File: config.mk
export PLATFORM = asap7
export DESIGN_NAME = imem_dmem_port_arbiter
export DESIGN_NICKNAME = d
export VERILOG_FILES = /design/src/rtl/arb_pkg.sv /design/src/rtl/arb_rd_tag_pipe.sv /design/src/rtl/imem_dmem_port_arbiter.sv
export SDC_FILE = /design/constraint.sdc
export NUM_CORES = 1
export LEC_CHECK = 0
export BUFFER_PORTS_ARGS = -buffer_cell BUFx2_ASAP7_75t_R
export CAP_MARGIN = 20
export CORE_UTILIZATION = 33
export CORNER = WC
export CTS_BUF_LIST = BUFx2_ASAP7_75t_R BUFx4_ASAP7_75t_R BUFx8_ASAP7_75t_R
export DETAILED_ROUTE_END_ITERATION = 10
export GPL_TIMING_DRIVEN = 0
export PLACE_DENSITY_LB_ADDON = 0.15
export SYNTH_ARGS = -nofsm -noshare
export SYNTH_HDL_FRONTEND = slang
export SYNTH_SLANG_ARGS = --single-unit
File: constraint.sdc
# times in ps, capacitances in fF
create_clock -name clk_i -period 370 [get_ports clk_i]
set_input_delay 18.5 -clock clk_i [delete_from_list [all_inputs] [get_ports clk_i]]
set_output_delay 18.5 -clock clk_i [all_outputs]
set_load 2 [all_outputs]
File: src/rtl/arb_pkg.sv
// Shared types for the instruction/data RAM port arbiter: read-owner tags,
// system phase encoding and the full-word byte-enable constant.
package arb_pkg;

   // Owner of an outstanding read travelling down the tag pipeline.
   typedef enum logic [1:0] {
      TAG_NONE = 2'd0,
      TAG_LSU  = 2'd1,
      TAG_IF   = 2'd2
   } tag_e;

   // System phase: BOOT while the loader writes the program, RUN afterwards.
   typedef enum logic {
      PH_BOOT = 1'b0,
      PH_RUN  = 1'b1
   } phase_e;

   localparam logic [3:0] BE_FULL = 4'hF;

endpackage

File: src/rtl/arb_rd_tag_pipe.sv
// Read-owner tag shift register. A tag pushed in the grant cycle reaches the
// last stage RD_LATENCY cycles later, lining up with the RAM read data.
module arb_rd_tag_pipe
   import arb_pkg::*;
#(
   parameter int unsigned RD_LATENCY = 1
) (
   input  logic clk_i,
   input  logic rst_i,
   input  tag_e tag_i,
   output logic lsu_rvalid_o,
   output logic if_rvalid_o
);

   tag_e tag_q [RD_LATENCY];

   // Shift tags one stage per cycle; reset flushes every in-flight read.
   always_ff @(posedge clk_i) begin
      if (rst_i) begin
         for (int unsigned i = 0; i < RD_LATENCY; i++) begin
            tag_q[i] <= TAG_NONE;
         end
      end else begin
         tag_q[0] <= tag_i;
         for (int unsigned i = 1; i < RD_LATENCY; i++) begin
            tag_q[i] <= tag_q[i-1];
         end
      end
   end

   // Decode the last stage; suppressed while rst is high so a read granted
   // just before reset never reports valid data.
   always_comb begin
      lsu_rvalid_o = !rst_i && (tag_q[RD_LATENCY-1] == TAG_LSU);
      if_rvalid_o  = !rst_i && (tag_q[RD_LATENCY-1] == TAG_IF);
   end

endmodule

File: src/rtl/imem_dmem_port_arbiter.sv
// Single-port program/data RAM arbiter: the UART loader owns the port in BOOT,
// the LSU and instruction fetch share it in RUN with an anti-starvation flip
// to fetch priority. Optional perf counters: define ARB_PERF_CNT_EN.
module imem_dmem_port_arbiter
   import arb_pkg::*;
#(
   parameter int unsigned ADDR_W     = 10,
   parameter int unsigned RD_LATENCY = 1,
   parameter int unsigned STARVE_MAX = 4
) (
   input  logic              clk_i,
   input  logic              rst_i,
   input  logic              ldr_req_i,
   input  logic [ADDR_W-1:0] ldr_addr_i,
   input  logic [31:0]       ldr_wdata_i,
   input  logic              ldr_done_i,
   output logic              ldr_gnt_o,
   input  logic              lsu_req_i,
   input  logic              lsu_we_i,
   input  logic [3:0]        lsu_be_i,
   input  logic [ADDR_W-1:0] lsu_addr_i,
   input  logic [31:0]       lsu_wdata_i,
   output logic              lsu_gnt_o,
   output logic              lsu_rvalid_o,
   input  logic              if_req_i,
   input  logic [ADDR_W-1:0] if_addr_i,
   output logic              if_gnt_o,
   output logic              if_rvalid_o,
   output logic [31:0]       rdata_o,
   output logic              mem_en_o,
   output logic [3:0]        mem_we_o,
   output logic [ADDR_W-1:0] mem_addr_o,
   output logic [31:0]       mem_wdata_o,
   input  logic [31:0]       mem_rdata_i,
   output logic              cpu_stall_o
`ifdef ARB_PERF_CNT_EN
   ,
   output logic [31:0]       perf_conflicts_o,
   output logic [15:0]       perf_starve_hits_o
`endif
);

   localparam logic [3:0] StarveMax = 4'(STARVE_MAX);

   phase_e     phase_q, phase_d;
   logic [3:0] starve_cnt_q, starve_cnt_d;
   tag_e       tag_d;
   logic       force_if;

   // Phase and starvation counter registers.
   always_ff @(posedge clk_i) begin
      if (rst_i) begin
         phase_q      <= PH_BOOT;
         starve_cnt_q <= '0;
      end else begin
         phase_q      <= phase_d;
         starve_cnt_q <= starve_cnt_d;
      end
   end

   // Grant selection and RAM command, combinational in the request cycle.
   always_comb begin
      ldr_gnt_o   = 1'b0;
      lsu_gnt_o   = 1'b0;
      if_gnt_o    = 1'b0;
      mem_en_o    = 1'b0;
      mem_we_o    = '0;
      mem_addr_o  = '0;
      mem_wdata_o = '0;
      tag_d       = TAG_NONE;
      force_if    = 1'b0;
      if (phase_q == PH_BOOT) begin
         if (ldr_req_i) begin
            ldr_gnt_o   = 1'b1;
            mem_en_o    = 1'b1;
            mem_we_o    = BE_FULL;
            mem_addr_o  = ldr_addr_i;
            mem_wdata_o = ldr_wdata_i;
         end
      end else begin
         force_if = if_req_i && (starve_cnt_q == StarveMax);
         if (force_if) begin
            if_gnt_o = 1'b1;
         end else if (lsu_req_i) begin
            lsu_gnt_o = 1'b1;
         end else if (if_req_i) begin
            if_gnt_o = 1'b1;
         end
         if (lsu_gnt_o) begin
            mem_en_o    = 1'b1;
            mem_we_o    = lsu_we_i ? lsu_be_i : 4'h0;
            mem_addr_o  = lsu_addr_i;
            mem_wdata_o = lsu_wdata_i;
            tag_d       = lsu_we_i ? TAG_NONE : TAG_LSU;
         end else if (if_gnt_o) begin
            mem_en_o   = 1'b1;
            mem_addr_o = if_addr_i;
            tag_d      = TAG_IF;
         end
      end
   end

   // Phase advance after ldr_done; starvation count of denied fetch cycles.
   always_comb begin
      phase_d      = phase_q;
      starve_cnt_d = '0;
      if (phase_q == PH_BOOT) begin
         if (ldr_done_i) begin
            phase_d = PH_RUN;
         end
      end else if (if_req_i && !if_gnt_o) begin
         starve_cnt_d = (starve_cnt_q == StarveMax) ? starve_cnt_q : starve_cnt_q + 4'd1;
      end
   end

   // Core is held for the whole BOOT phase; read data only shown with a valid.
   always_comb begin
      cpu_stall_o = (phase_q == PH_BOOT);
      rdata_o     = (lsu_rvalid_o || if_rvalid_o) ? mem_rdata_i : 32'h0;
   end

   arb_rd_tag_pipe #(
      .RD_LATENCY (RD_LATENCY)
   ) u_rd_tag_pipe (
      .clk_i        (clk_i),
      .rst_i        (rst_i),
      .tag_i        (tag_d),
      .lsu_rvalid_o (lsu_rvalid_o),
      .if_rvalid_o  (if_rvalid_o)
   );

`ifdef ARB_PERF_CNT_EN
   logic [31:0] perf_conflicts_q;
   logic [15:0] perf_starve_hits_q;

   // Saturating RUN-phase contention and forced-fetch counters.
   always_ff @(posedge clk_i) begin
      if (rst_i) begin
         perf_conflicts_q   <= '0;
         perf_starve_hits_q <= '0;
      end else begin
         if (phase_q == PH_RUN && lsu_req_i && if_req_i && perf_conflicts_q != '1) begin
            perf_conflicts_q <= perf_conflicts_q + 32'd1;
         end
         if (force_if && perf_starve_hits_q != '1) begin
            perf_starve_hits_q <= perf_starve_hits_q + 16'd1;
         end
      end
   end

   assign perf_conflicts_o   = perf_conflicts_q;
   assign perf_starve_hits_o = perf_starve_hits_q;
`else
   // Counters absent: force_if only steers the grant.
`endif

endmodule

File: asap7_excerpts/config.mk
# Some lines of asap7/config.mk
# The design's config.mk overrides what is set with ?=.
export DONT_USE_CELLS          = *x1p*_ASAP7* *xp*_ASAP7*
export DONT_USE_CELLS          += SDF* ICG*
export IO_PLACER_H             ?= M4
export IO_PLACER_V             ?= M5
export MIN_ROUTING_LAYER       ?= M2
export MIN_CLK_ROUTING_LAYER   ?= M4
export MAX_ROUTING_LAYER       ?= M7
File: asap7_excerpts/tech.lef
# Some lines of asap7/lef/asap7_tech_1x_201209.lef
LAYER M2
  TYPE ROUTING ;
  DIRECTION HORIZONTAL ;
  WIDTH 0.018 ;
  PITCH 0.045 0.036 ;
END M2
LAYER M3
  TYPE ROUTING ;
  DIRECTION VERTICAL ;
  PITCH 0.036 ;
  WIDTH 0.018 ;
END M3
LAYER M4
  TYPE ROUTING ;
  DIRECTION HORIZONTAL ;
  PITCH 0.048 ;
  WIDTH 0.024 ;
END M4
LAYER M5
  TYPE ROUTING ;
  DIRECTION VERTICAL ;
  PITCH 0.048 ;
  WIDTH 0.024 ;
END M5
LAYER M6
  TYPE ROUTING ;
  DIRECTION HORIZONTAL ;
  PITCH 0.064 ;
  WIDTH 0.032 ;
END M6
LAYER M7
  TYPE ROUTING ;
  DIRECTION VERTICAL ;
  PITCH 0.064 ;
  WIDTH 0.032 ;
  TYPE ROUTING ;
  DIRECTION VERTICAL ;
END M7
# Some lines of asap7/lef/asap7sc7p5t_28_R_1x_220121a.lef
SITE asap7sc7p5t
  CLASS CORE ;
  SIZE 0.054 BY 0.270 ;
END asap7sc7p5t
File: asap7_excerpts/setRC.tcl
# Some lines of asap7/setRC.tcl
# Resistance in kohm and capacitance in fF, per um of wire. Final timing uses extracted values instead.
set_layer_rc -layer M2 -resistance 4.62311E-02 -capacitance 1.84542E-01
set_layer_rc -layer M3 -resistance 3.63251E-02 -capacitance 1.53955E-01
set_layer_rc -layer M4 -resistance 2.03083E-02 -capacitance 1.89434E-01
set_layer_rc -layer M5 -resistance 1.93005E-02 -capacitance 1.71593E-01
set_layer_rc -layer M6 -resistance 1.18619E-02 -capacitance 1.76146E-01
set_layer_rc -layer M7 -resistance 1.25311E-02 -capacitance 1.47030E-01
set_wire_rc -signal -resistance 3.23151E-02 -capacitance 1.73323E-01
set_wire_rc -clock -resistance 5.13971E-02 -capacitance 1.44549E-01
File: asap7_excerpts/cells.lib
/* An excerpt, not the whole library; the values are those that the flow read. It holds, for a
   selection of cell families, the type with the most instances after synthesis (run 1). It also
   covers part of the worst setup path after synthesis (run 1). Delay tables are given for some arcs
   of that path, cut to the rows and columns near its slews and loads. Of an arc's conditions, only
   those that set its delay on the path are kept. Units and nominal conditions, the same in each
   file, are given once. Everything else is left out. */
/* asap7/lib/NLDM/asap7sc7p5t_AO_RVT_SS_nldm_211120.lib.gz */
library (asap7sc7p5t_AO_RVT_SS_nldm_211120) {
  delay_model : table_lookup;
  capacitive_load_unit (1,ff);
  leakage_power_unit : "1pW";
  time_unit : "1ps";
  voltage_unit : "1V";
  input_threshold_pct_fall : 50;
  input_threshold_pct_rise : 50;
  nom_temperature : 100;
  nom_voltage : 0.63;
  output_threshold_pct_fall : 50;
  output_threshold_pct_rise : 50;
  slew_lower_threshold_pct_fall : 10;
  slew_lower_threshold_pct_rise : 10;
  slew_upper_threshold_pct_fall : 90;
  slew_upper_threshold_pct_rise : 90;
  operating_conditions (PVT_0P63V_100C) {
    process : 1;
    temperature : 100;
    voltage : 0.63;
  }
  lu_table_template (delay_template_7x7_x1) {
    variable_1 : input_net_transition;
    variable_2 : total_output_net_capacitance;
  }
  cell (AO32x1_ASAP7_75t_R) {
    area : 0.11664;
    leakage_power () {
      value : 1602.66;
    }
    pin (Y) {
      direction : output;
      function : "(A1 * A2 * A3) + (B1 * B2)";
      max_capacitance : 46.08;
    }
    pin (A1) {
      direction : input;
      capacitance : 0.466978;
    }
    pin (A2) {
      direction : input;
      capacitance : 0.382854;
    }
    pin (A3) {
      direction : input;
      capacitance : 0.431154;
    }
    pin (B1) {
      direction : input;
      capacitance : 0.415392;
    }
    pin (B2) {
      direction : input;
      capacitance : 0.373094;
    }
  }
  cell (AOI21x1_ASAP7_75t_R) {
    area : 0.11664;
    pin (Y) {
      direction : output;
      function : "(!A1 * !B) + (!A2 * !B)";
      max_capacitance : 23.04;
      timing () {
        related_pin : "B";
        timing_sense : negative_unate;
        timing_type : combinational;
        when : "(A1 * !A2)";
        cell_fall (delay_template_7x7_x1) {
          index_1 ("40, 80, 160");
          index_2 ("1.44, 2.88");
          values ( \
            "23.3249, 30.1635", \
            "31.9735, 41.4654", \
            "43.9406, 56.9606" \
          );
        }
      }
    }
    pin (A1) {
      direction : input;
      capacitance : 1.02945;
    }
    pin (A2) {
      direction : input;
      capacitance : 0.885352;
    }
    pin (B) {
      direction : input;
      capacitance : 1.06635;
    }
  }
}
/* asap7/lib/NLDM/asap7sc7p5t_INVBUF_RVT_SS_nldm_220122.lib.gz */
library (asap7sc7p5t_INVBUF_RVT_SS_nldm_211120) {
  lu_table_template (delay_template_7x7_x1) {
    variable_1 : input_net_transition;
    variable_2 : total_output_net_capacitance;
  }
  cell (BUFx2_ASAP7_75t_R) {
    area : 0.0729;
    leakage_power () {
      value : 1885.9;
    }
    pin (Y) {
      direction : output;
      function : "A";
      max_capacitance : 92.16;
    }
    pin (A) {
      direction : input;
      capacitance : 0.5065;
    }
  }
  cell (BUFx6f_ASAP7_75t_R) {
    area : 0.1458;
    pin (Y) {
      direction : output;
      function : "A";
      max_capacitance : 184.32;
      timing () {
        related_pin : "A";
        timing_sense : positive_unate;
        timing_type : combinational;
        cell_fall (delay_template_7x7_x1) {
          index_1 ("5, 10, 20, 40");
          index_2 ("2.88, 5.76, 11.52, 23.04");
          values ( \
            "23.4347, 26.8166, 32.4494, 42.4492", \
            "25.3251, 28.6431, 34.2268, 44.2316", \
            "28.8082, 32.1925, 37.8381, 47.8333", \
            "35.6888, 39.0962, 44.7122, 54.6717" \
          );
        }
      }
    }
    pin (A) {
      direction : input;
      capacitance : 1.11924;
    }
  }
  cell (INVx1_ASAP7_75t_R) {
    area : 0.04374;
    pin (Y) {
      direction : output;
      function : "!A";
      max_capacitance : 46.08;
      timing () {
        related_pin : "A";
        timing_sense : negative_unate;
        timing_type : combinational;
        cell_fall (delay_template_7x7_x1) {
          index_1 ("40, 80, 160");
          index_2 ("2.88, 5.76");
          values ( \
            "31.9242, 45.8725", \
            "44.0278, 61.344", \
            "60.0924, 84.6722" \
          );
        }
      }
    }
    pin (A) {
      direction : input;
      capacitance : 0.578766;
    }
  }
}
/* asap7/lib/NLDM/asap7sc7p5t_SEQ_RVT_SS_nldm_220123.lib */
library (asap7sc7p5t_SEQ_RVT_SS_nldm_220123) {
  lu_table_template (delay_template_7x7) {
    variable_1 : input_net_transition;
    variable_2 : total_output_net_capacitance;
  }
  cell (DFFHQNx1_ASAP7_75t_R) {
    area : 0.2916;
    leakage_power () {
      value : 3148.24;
    }
    pin (QN) {
      direction : output;
      function : "IQN";
      max_capacitance : 46.08;
      timing () {
        related_pin : "CLK";
        timing_sense : non_unate;
        timing_type : rising_edge;
        cell_rise (delay_template_7x7) {
          index_1 ("5, 10");
          index_2 ("1.44, 2.88, 5.76, 11.52");
          values ( \
            "76.5347, 89.0468, 110.158, 148.157", \
            "78.3365, 90.8545, 111.962, 149.964" \
          );
        }
      }
    }
    pin (CLK) {
      direction : input;
      capacitance : 0.446638;
    }
    pin (D) {
      direction : input;
      capacitance : 0.524726;
    }
    ff (IQN,IQNN) {
      clocked_on : "CLK";
      next_state : "!D";
    }
  }
}
/* asap7/lib/NLDM/asap7sc7p5t_SIMPLE_RVT_SS_nldm_211120.lib.gz */
library (asap7sc7p5t_SIMPLE_RVT_SS_nldm_211120) {
  lu_table_template (delay_template_7x7_x1) {
    variable_1 : input_net_transition;
    variable_2 : total_output_net_capacitance;
  }
  cell (AND2x2_ASAP7_75t_R) {
    area : 0.08748;
    leakage_power () {
      value : 2258.46;
    }
    pin (Y) {
      direction : output;
      function : "(A * B)";
      max_capacitance : 92.16;
    }
    pin (A) {
      direction : input;
      capacitance : 0.447496;
    }
    pin (B) {
      direction : input;
      capacitance : 0.490388;
    }
  }
  cell (NAND2x1_ASAP7_75t_R) {
    area : 0.08748;
    pin (Y) {
      direction : output;
      function : "(!A) + (!B)";
      max_capacitance : 46.08;
      timing () {
        related_pin : "A";
        timing_sense : negative_unate;
        timing_type : combinational;
        cell_rise (delay_template_7x7_x1) {
          index_1 ("40, 80");
          index_2 ("0.72, 1.44, 2.88");
          values ( \
            "27.0473, 32.5429, 42.1174", \
            "36.5192, 44.0199, 56.3233" \
          );
        }
      }
    }
    pin (A) {
      direction : input;
      capacitance : 0.924899;
    }
    pin (B) {
      direction : input;
      capacitance : 0.924444;
    }
  }
}
Word-level counts from Yosys, hierarchy flattened
Memory sizes are Yosys's and may differ from the RTL's.
Cells that the tools add are included.

word-level totals
  flip-flop bits (word level) = 5
  latch bits = 0
  bits in writable memories = 2
  ROM bits = 0
  bits of input ports = 137
  output and inout bits = 85
  memories = 1

memory list
  memory               words  width  rd ports  clocked after Yosys merged registers in  wr ports  line                   RTL
  u_rd_tag_pipe.tag_q  1      2      1         0                                        1         arb_rd_tag_pipe.sv:15  tag_e tag_q [RD_LATENCY];

operators by class
  $add $sub $neg = 1
  multiply operators = 0
  divide/modulo/power cells = 0
  order comparisons = 0
  equal/unequal tests = 3
  shift operators = 0
  mux-type cells = 37
  bitwise logic cells = 2
  reductions and logical operators = 9

operators with widths
  cell                                                                    count
  32-bit 2-to-1 mux                                                       4
  10-bit 2-to-1 mux                                                       4
  1-bit 2-to-1 mux                                                        21
  4-bit 2-to-1 mux                                                        4
  2-bit 2-to-1 mux                                                        4
  4-bit by 1-bit adder with 4-bit output (second input constant)          1
  4-bit by 3-bit equality test with 1-bit output (second input constant)  1
  1-bit logical AND                                                       4
  3-bit OR reduction                                                      1
  2-bit by 1-bit equality test with 1-bit output (second input constant)  1
  2-bit equality test (second input constant)                             1
  1-bit zero test                                                         2
  1-bit NOT                                                               2
  2-bit OR reduction                                                      1
  1-bit logical OR                                                        1

Depth between registers and ports, before layout
Gate-level depths: netlist (run 1).

  depth in word-level cells = 9
  mapped depth = 7
  gate-level depth less buffers = 4

Cells and area by module
Synthesis (run 1) repeated with hierarchy kept, for this count alone.

unflattened totals
  cell total of the unflattened synthesis = 184
  area, all modules = 19.377 um2

modules (own cells, without submodules)
  module                  times used  cells an instance  area each (um2)  seq. area each (um2)
  imem_dmem_port_arbiter  1           175                18.269           1.458
  arb_rd_tag_pipe         1           9                  1.108            0.583

Worst setup path after synthesis (run 1)
Ideal clock, no wire load.

  kind = flip-flop to output port
  from = register phase_q
  to = output mem_wdata_o[13]
  arrival = 349.6 ps
  data required time = 351.5 ps
  slack = 1.9 ps
  stages on the path, launching flop included = 8
  path buffers = 3
  cell sequence = DFFHQNx1 > INVx1 > NAND2x1 > AOI21x1 > BUFx6f > BUFx6f > AO32x1 > BUFx3

between the ends
  longest elaborated chain between the ends = 1

ends and longest elaborated chain
  item                    line                          RTL
  start, declared         imem_dmem_port_arbiter.sv:45  phase_e phase_q, phase_d;
  start signal, assigned  imem_dmem_port_arbiter.sv:56  phase_q <= phase_d;
  32-bit 2-to-1 mux       imem_dmem_port_arbiter.sv:72  if (phase_q == PH_BOOT) begin
  end, declared           imem_dmem_port_arbiter.sv:33  output logic [31:0] mem_wdata_o,

Every way passes these cells.

Worst setup path after layout (run 1)
  from = register starve_cnt_q[2]
  to = output mem_wdata_o[3]

between the ends
  longest elaborated chain between the ends = 6

ends and longest elaborated chain
  item                                            line                          RTL
  start, declared                                 imem_dmem_port_arbiter.sv:46  logic [3:0] starve_cnt_q, starve_cnt_d;
  start signal, assigned                          imem_dmem_port_arbiter.sv:57  starve_cnt_q <= starve_cnt_d;
  4-bit by 3-bit equality test with 1-bit output  imem_dmem_port_arbiter.sv:81  force_if = if_req_i && (starve_cnt_q == StarveMax);
  1-bit logical AND                               imem_dmem_port_arbiter.sv:81
  1-bit 2-to-1 mux                                imem_dmem_port_arbiter.sv:82  if (force_if) begin
  1-bit 2-to-1 mux                                imem_dmem_port_arbiter.sv:72
  32-bit 2-to-1 mux                               imem_dmem_port_arbiter.sv:89  if (lsu_gnt_o) begin
  32-bit 2-to-1 mux                               imem_dmem_port_arbiter.sv:72

Every way passes these cells. The select of a mux whose other input is x is not followed.

Use of the excerpt's cells after synthesis (run 1)
cells by type
  cell type                      count  area (um2)
  AO32x1                         46     5.365
  AND2x2                         37     3.237
  BUFx2                          28     2.041
  DFFHQNx1                       7      2.041
  INVx1                          7      0.306
  BUFx6f                         2      0.292
  NAND2x1                        2      0.175
  AOI21x1                        1      0.117
  types not in the excerpt (16)  53     5.803
  total                          183    19.377

Worst setup path after synthesis (run 1), arc by arc
Ideal clock, no wire load.

start of the path
  kind = flip-flop to output port
  clock arrival at the launching flip-flop = 0.0 ps

arcs
  cell type  timing arc  edges         input slew (ps)  load capacitance (fF)  cell delay (ps)
  DFFHQNx1   CLK to QN   rise to rise  0.0              4.77                   101.1
  INVx1      A to Y      rise to fall  84.0             2.90                   45.0
  NAND2x1    A to Y      fall to rise  48.3             1.98                   38.7
  AOI21x1    B to Y      rise to fall  45.7             1.62                   25.5
  BUFx6f     A to Y      fall to fall  26.8             6.48                   35.3
  BUFx6f     A to Y      fall to fall  18.4             3.69                   29.2
  AO32x1     B2 to Y     fall to fall  13.6             0.59                   44.4
  BUFx3      A to Y      fall to fall  17.4             2.00                   30.4

at the end point
  arrival = 349.6 ps
  data required time = 351.5 ps
  slack = 1.9 ps

==> results of run 1 <==
## state kept, by name, indices dropped and copies added (netlist names)
signal,cells
starve_cnt_q,4
u_rd_tag_pipe.tag_q,2
phase_q,1
## repair_timing
item,in CTS,in global routing
endpoints found under the setup margin,48,79
setup buffers,12,4
cloned,3,2
endpoints found under the hold margin,0,1
hold buffers,0,1
resized for setup,110,14
pin swaps,25,6
## synth_stat cells
cell and number:
NOR2x1 2, DFFHQNx1 7, XOR2x2 2, AO21x1 1
OA21x2 1, OR2x2 2, AO32x1 46, NOR3x1 1
BUFx6f 2, OAI21x1 1, NAND2x1 2, INVx2 1
BUFx12f 1, INVx1 7, AND4x1 1, AND3x1 4
AOI21x1 1, AO221x1 10, AND2x2 37, BUFx2 28
BUFx3 22, AND4x2 1, OR3x1 2, OA31x2 1
## cells by family after synthesis
kind of cell              after synthesis  share of synthesized area, %
AOI/OAI and AO/OA                      61                          38.5
DFF                                     7                          10.5
xor gates and xnor gates                2                          1.66
and+or+nand+nor                        52                          24.1
buffers and inverters                  61                          25.2
## report_power, final
| part | leakage [nW] | switching [mW] | total [mW] | internal (mW) |
|---|---|---|---|---|
| Sequential | 18.2 | 0.000249 | 0.0183 | 0.0180 |
| Clock | 3.77 | 0.00633 | 0.0148 | 0.00845 |
| Combinational | 683 | 0.0301 | 0.0825 | 0.0517 |
## placed cells by master, fill, tap and decap left out, drive strengths merged, types with 2 or more instances in the layout
master	Yosys	routed
AND3	4	4
XOR2	2	2
BUF	53	272
AO32	46	46
NAND2	2	2
AND4	2	2
AND2	37	37
DFFHQN	7	7
NOR2	2	2
AO221	10	10
OR2	2	2
OR3	2	2
INV	8	8
## area by class of cell
type | count | area, sq um | area share [%]
sequential | 7 | 2.04 | 5.03
buffer | 27 | 2.92 | 7.18
inverter | 8 | 0.379 | 0.934
multi-input combinational | 115 | 12.5 | 30.9
clock buffer | 4 | 0.292 | 0.718
timing repair buffer | 241 | 20.8 | 51.2
tap | 56 | 1.63 | 4.02
## worst max-delay path, stage by stage (launching register included)
cell,delay (ps)
DFFHQNx1,86
INVx2,15
AND4x2,54
AOI21x1,28
BUFx3,43
AO32x1,48
BUFx2,30
BUFx3,29
## worst paths after layout
path	to	slack, ps	depth (start not counted)	start
min reg2reg	phase_q	122	2	phase_q
max	mem_wdata_o[3]	-39	7	starve_cnt_q[2]
min	u_rd_tag_pipe.tag_q[0][1]	2	3	rst_i
max reg2reg	u_rd_tag_pipe.tag_q[0][0]	19	8	phase_q
## metal layers
layer	global-route usage (%)	vias up
M1	-	1110
M2	22.0	1315
M3	19.1	320
M4	9.66	76
M5	4.78	0
M6	0	0
M7	0	-
## through the flow
step / util (%) / instances / TNS, ps / setup slack, ps
CTS: 69.3 / 453 / -1542 / -38.9
finish: 70.5 / 458 / -1411 / -38.8
global route: 70.5 / 458 / -1987 / -50.2
global placement: 64.5 / 460 / -631 / -29.0
floorplan: - / 183 / 0 / 1.89
detailed placement: 64.5 / 460 / -738 / -33.8
==> impl_metrics.ini, run 1 <==
[run_status]
status = finished with violations
violations = negative setup slack

[sta]
fin_skew_ps = 2.78
fin_hold_ws_ps = 1.73
rsz0062_at_grt = yes
min_period_ps = 409
maxSlewViolCount = 0
finalHoldViolations = 0
setup_slack_ps = -38.8
timing.fmax_ghz = 2.45
fin_crit_sh_pct = 110
max-slew-margin-rel_pct = 71.0
tightest_slew_ps = 92.9
setup_viol = 47

[cts]
clockBufferDepth = 2
htreeDepth = 1
cts_buffers = 3
cts_tree = built
insertion_delay_ps = 54
cts-root-buf = BUFx2
clk_pin_slew_ps = 23
cts.sinks = 7

[route]
m3_length_um = 347
drt_first_pass_iters = 4
wl_m4_um = 216
via_per_inst = 6.16
wl_um = 912
top_layer = M5
wl_per_cell_um = 1.99
wl_m2_um = 286
final_antenna_net_count = 0
drc = 0
drt_iter0_drc = 79
vias = 2821

[cells_and_area]
nNetsFinal = 540
fillers = 333
antenna_cells = 0
finalInstanceArea_sq_um = 40.6
area_growth_pct = 109
drive_above_1_share_pct = 79.1

[critical_path]
cp_max_fo = 10
arrival_ps = 390
cp-end-kind = output pin
worstSetupPathType = flip-flop to output pin
start_kind = flip-flop
crit_required_ps = 352

[placed_design]
gp_congestion = 0.587
io_buffer_count = 221
dpl.hpwl_um = 762
dpl_cell_area_sq_um = 37.1

[global_route]
grt_usage_pct = 11.2
grt_pass1_vias = 2762
grt-ovfl-total = 0
grt_max_degree = 11
grt_pass1_wl_mm = 1.32

[synth]
syn-num-nets = 320
syn-cell-area_sq_um = 19.4
ys_seq_area_share_pct = 10.5
synth_seq_cells = 7
synth_largest_area_cell = AO32x1
synth.avg_cell_area_sq_um = 0.106
synth_cells = 183
synth_top_area_share_pct = 27.7
synth_warnings = 1
synth.distinct_cells = 24
synth_area_leaders = AO32x1, AND2x2, BUFx2, DFFHQNx1, BUFx3

[power]
p_leak_nw = 705
ir_drop_mv = 1.03
p_total_uw = 116
power.density_nw_per_um2 = 2850

[floorplanning]
io_pins = 222
die-height_um = 9.66
die_area_sq_um = 93.4
fp.coreArea_sq_um = 57.6
die_w_um = 9.66
rows = 28
initial_core_util_pct = 33.7

[min_path]
hold_path_class = input pin to flip-flop

[run]
maxCapViolations = 0
Note: power is estimated with default switching activity, not from simulation.
==> inputs of run 2 (changes only) <==
- CORE_UTILIZATION: 33 -> 36
- clock period: 370 -> 500 ps (I/O delays scaled with it)
==> impl_metrics.ini, run 2 (same netlist as run 1, synthesis figures left out) <==
[sta]
setup_slack_ps = 27.7
fin_crit_sh_pct = 94.5
finalHoldViolations = 0
fin_skew_ps = 3.17
tns_ps = 0
maxSlewViolCount = 0
timing.fmax_ghz = 2.12
setup_viol = 0
tightest_slew_ps = 92.1
min_period_ps = 472
rsz0062_at_grt = no
max-slew-margin-rel_pct = 71.2
fin_hold_ws_ps = 8.07

[min_path]
hold_path_class = input pin to flip-flop

[cts]
cts-root-buf = BUFx2
hold_buffers = 0
cts.sinks = 7
cts_tree = built
htreeDepth = 1
cts_setup_buffers = 0
insertion_delay_ps = 54
cts_resized = 0
cts_buffers = 3
clk_pin_slew_ps = 23
clockBufferDepth = 2

[cells_and_area]
layout_common_cells = BUFx2, AO32x1, AND2x2
reg.largest.list = starve_cnt_q (4), u_rd_tag_pipe.tag_q (2), phase_q (1)
max_flop_register = starve_cnt_q
drive_above_1_share_pct = 79.2
fillers = 315
largest_reg_flops = 4
regArea_sq_um = 2.04
antenna_cells = 0
layout_commonest_cell = BUFx2
multi_input_area_sq_um = 12.5
area_growth_pct = 92.5
nNetsFinal = 546

[critical_path]
critical_path.slowest_cell = DFFHQNx1
worstSetupPathType = flip-flop to output pin
crit_required_ps = 475
crit_chain = INVx1 -> NAND2x1 -> AOI21x1 -> BUFx6f -> BUFx6f -> AO32x1 -> BUFx3 -> BUFx2
endpoint = mem_wdata_o[21]
crit_path_start = phase_q
cp_max_fo = 10
reg2reg_from = phase_q
cp-end-kind = output pin
r2r_cells = 6
arrival_ps = 447
start_kind = flip-flop
rrSetupSlack_ps = 168
critPathMaxStageDelay_ps = 102
crit_top_cell = BUFx6f
r2r-end = u_rd_tag_pipe.tag_q[0][0]

[route]
drt_iter0_drc = 90
wl_um = 887
via_per_inst = 6.25
drt_first_pass_iters = 5
vias = 2874
drc = 0
wl_per_cell_um = 1.93
final_antenna_net_count = 0

[floorplanning]
fp.coreArea_sq_um = 51.2
rows = 26
die-height_um = 9.34
die_area_sq_um = 87.2
die_w_um = 9.34
io_pins = 222
initial_core_util_pct = 37.9

[power]
p_clk_share_pct = 13.9
seqPwrFrac_pct = 17.6
power.density_nw_per_um2 = 2090
p_leak_nw = 566
switching_share_pct = 33.0
combPwrFrac_pct = 68.5
internal-power_uw = 51.5
ir_drop_mv = 0.691
switchingPower_uw = 25.7

[placed_design]
gp_congestion = 0.551
dpl.hpwl_um = 792
io_buffer_count = 221
pre_cts_ws_ps = 91.4

[global_route]
grt-ovfl-total = 0
grt_usage_pct = 11.7
grt_pass1_vias = 2648
grt_pass1_wl_mm = 1.32
grt_max_degree = 11

[run_status]
status = finished clean

[run]
maxCapViolations = 0
## run 2: worst min-delay path by stage
stage	from	endpoint	slack [ps]	cells past startpoint
after detailed placement	lsu_we_i	u_rd_tag_pipe.tag_q[0][0]	69	3
after global placement	rst_i	u_rd_tag_pipe.tag_q[0][1]	69	3
after CTS	lsu_we_i	u_rd_tag_pipe.tag_q[0][0]	8	3
final	lsu_we_i	u_rd_tag_pipe.tag_q[0][0]	8	3
after floorplan	lsu_we_i	u_rd_tag_pipe.tag_q[0][0]	34	2
after global routing	ldr_done_i	phase_q	6	2
## run 2: metrics by stage
stage / power, mW / instances / utilization (%) / instance area (sq um)
2_1_floorplan: 0.0413 / 183 / - / 19.4
3_3_place_gp: 0.0670 / 456 / 72.3 / 37.0
3_5_place_dp: 0.0674 / 456 / 72.3 / 37.0
4_1_cts: 0.0780 / 460 / 72.9 / 37.3
5_1_grt: 0.0807 / 460 / 72.9 / 37.3
6_report: 0.0778 / 460 / 72.9 / 37.3
## run 2: cell type report
class | instances | area share (%)
Clock buffer | 4 | 0.782
Buffer | 53 | 12.1
Multi-Input combinational cell | 115 | 33.4
Inverter | 8 | 0.977
Tap cell | 52 | 4.07
Timing Repair Buffer | 221 | 43.2
Sequential cell | 7 | 5.47
## run 2: critical path: cells and delay by family (launching register included)
kind | cells | cell delay [ps]
AO/OA/AOI/OAI | 2 | 74
flip-flops | 1 | 102
buffers and inverters | 5 | 173
AND/OR/NAND/NOR | 1 | 42
## run 2: layer usage
layer | GRT usage, % | wire (um)
M7 | 0 | 0
M6 | 0 | 0
M5 | 4.99 | 72
M4 | 8.25 | 179
M3 | 21.4 | 361
M2 | 23.1 | 273
## run 2: power by group through the flow
stage / sequential [mW] / combinational (mW) / clock [mW]
after CTS: 0.0137 / 0.0534 / 0.0109
after global placement: 0.0141 / 0.0529 / 0
after floorplan: 0.0142 / 0.0272 / 0
after global routing: 0.0137 / 0.0554 / 0.0116
after detailed placement: 0.0141 / 0.0533 / 0
final: 0.0137 / 0.0533 / 0.0108
==> inputs of run 3 (changes only) <==
- SYNTH_HIERARCHICAL: not set -> 1
- SYNTH_MINIMUM_KEEP_SIZE: not set -> 0
==> impl_metrics.ini, run 3 <==
[cts]
cts_buffers = 3
cts_tree = built
insertion_delay_ps = 54
cts-root-buf = BUFx2
hold_buffers = 0
clockBufferDepth = 2
cts.sinks = 7
cts_resized = 0
htreeDepth = 1
clk_pin_slew_ps = 22

[sta]
rsz0062_at_grt = no
max-slew-margin-rel_pct = 81.3
timing.fmax_ghz = 2.06
tightest_slew_ps = 59.9
finalHoldViolations = 0
min_period_ps = 485
maxSlewViolCount = 0
setup_slack_ps = 14.9
tns_ps = 0
fin_skew_ps = 3.10
setup_viol = 0
fin_crit_sh_pct = 97.0

[power]
internal-power_uw = 52.0
power.density_nw_per_um2 = 2070
p_leak_nw = 581
combPwrFrac_pct = 68.8
seqPwrFrac_pct = 17.5
p_total_uw = 78.0
p_clk_share_pct = 13.8
switching_share_pct = 32.6
switchingPower_uw = 25.4
ir_drop_mv = 0.505

[critical_path]
start_kind = flip-flop
worstSetupPathType = flip-flop to output pin
crit_required_ps = 475
r2r_cells = 7
crit_path_start = starve_cnt_q[1]
cp_max_fo = 10
arrival_ps = 460
cp-end-kind = output pin
reg2reg_from = starve_cnt_q[1]

[cells_and_area]
layout_common_cells = BUFx2, AO32x1, AND2x2
layout_commonest_cell = BUFx2
area_growth_pct = 94.0
finalInstanceArea_sq_um = 37.6
antenna_cells = 0
reg.largest.list = starve_cnt_q (4), u_rd_tag_pipe/tag_q (2), phase_q (1)
fillers = 341
largest_reg_flops = 4
nNetsFinal = 551
final_cells = 465
max_flop_register = starve_cnt_q
drive_above_1_share_pct = 80.9

[placed_design]
gp_congestion = 0.574
pre_cts_ws_ps = 67.9
io_buffer_count = 221
dpl_cell_area_sq_um = 37.0
placedCellCount = 457
dpl.hpwl_um = 749

[synth]
synth-compound-area-share_pct = 38.1
synthXorXnorAreaFrac_pct = 1.66
synth_area_leaders = AO32x1, AND2x2, BUFx2, DFFHQNx1, BUFx3
synth_warnings = 33
synth.distinct_cells = 20
synth_common_cells = AO32x1, AND2x2, BUFx2
synth_top_area_share_pct = 27.7
synth-adder-area-share_pct = 0
synthArstFlopShare_pct = 0
ys_seq_area_share_pct = 10.5
syn-num-nets = 321
syn-cell-area_sq_um = 19.4
synth_largest_area_cell = AO32x1
synth_comb_area_leader = compound AO/OA/AOI/OAI gates
synth.avg_cell_area_sq_um = 0.105
synth_most_common_cell = AO32x1
synth_seq_cells = 7
synth-simple-area-share_pct = 22.5
ys.flop_type = DFFHQNx1
synth_cells = 184

[floorplanning]
die-height_um = 9.34
rows = 26
io_pins = 222
die_area_sq_um = 87.2
die_w_um = 9.34
fp.coreArea_sq_um = 51.2
initial_core_util_pct = 37.9

[route]
drt_first_pass_iters = 4
wl_m4_um = 165
vias = 2864
wl_um = 842
m3_length_um = 335
final_antenna_net_count = 0
via_per_inst = 6.16
drt_iter0_drc = 99
wl_m2_um = 244
drc = 0
wl_per_cell_um = 1.81

[global_route]
grt_max_degree = 12
grt_pass1_wl_mm = 1.29
grt_pass1_vias = 2804
grt-ovfl-total = 0
grt_usage_pct = 11.2

[min_path]
hold_path_class = input pin to flip-flop
hold_depth = 2
hp-start = ldr_done_i

[run]
maxCapViolations = 0

[run_status]
status = finished clean
==> run 3: power by group through the flow <==
stage                     logic, mW  registers (mW)  clock network, mW
final                        0.0536          0.0136             0.0107
after global placement       0.0531          0.0140                  0
after global routing         0.0558          0.0136             0.0114
after floorplan              0.0275          0.0141                  0
after detailed placement     0.0536          0.0140                  0
after CTS                    0.0537          0.0136             0.0108
==> run 3: logic make-up after synthesis <==
group / after synthesis
buffers and inverters: 65
AO/OA/AOI/OAI: 61
XOR/XNOR: 2
flip-flops: 7
AND/OR/NAND/NOR: 49
==> run 3: metrics by stage <==
step                hold slack [ps]  utilization [%]
floorplan                      39.3                -
global placement               67.2             72.3
detailed placement             67.9             72.3
CTS                            7.67             72.9
global route                   6.00             73.4
finish                         7.99             73.4
==> run 3: layer usage <==
metal | up-vias | GRT usage, % | part of all wire, %
M1 | 1127 | - | -
M3 | 309 | 20.3 | 40
M2 | 1318 | 20.1 | 29
M7 | - | 0 | 0
M5 | 0 | 7.34 | 11
M6 | 0 | 0 | 0
M4 | 110 | 7.74 | 20
==> run 3: layout make-up <==
class	count	area (sq um)	share of cell area [%]
sequential	7	2.04	5.43
clock buffer	4	0.292	0.776
multi-input combinational	112	12.1	32.1
inverter	11	0.510	1.36
timing repair buffer	225	16.4	43.6
buffer	54	4.77	12.7
tap	52	1.52	4.03
==> run 3: final timing paths <==
kind	endpoint	slack [ps]
worst max register to register	u_rd_tag_pipe/tag_q[0][0]	136
worst min-delay path	phase_q	8
worst min register to register	starve_cnt_q[0]	110
worst max-delay path	mem_wdata_o[27]	15
==> run 3: what timing repair did <==
action,CTS,global route
endpoints found under the hold margin,0,0
setup buffers,0,4
setup endpoints to repair,0,28
==> run 3: critical path, cell delays in order (launching register included) <==
cell and delay [ps]:
DFFHQNx1 86, INVx1 23, OR4x1 78, OA21x2 54, BUFx12f 33, BUFx12f 27
AO32x1 45, BUFx3 27, BUFx2 32
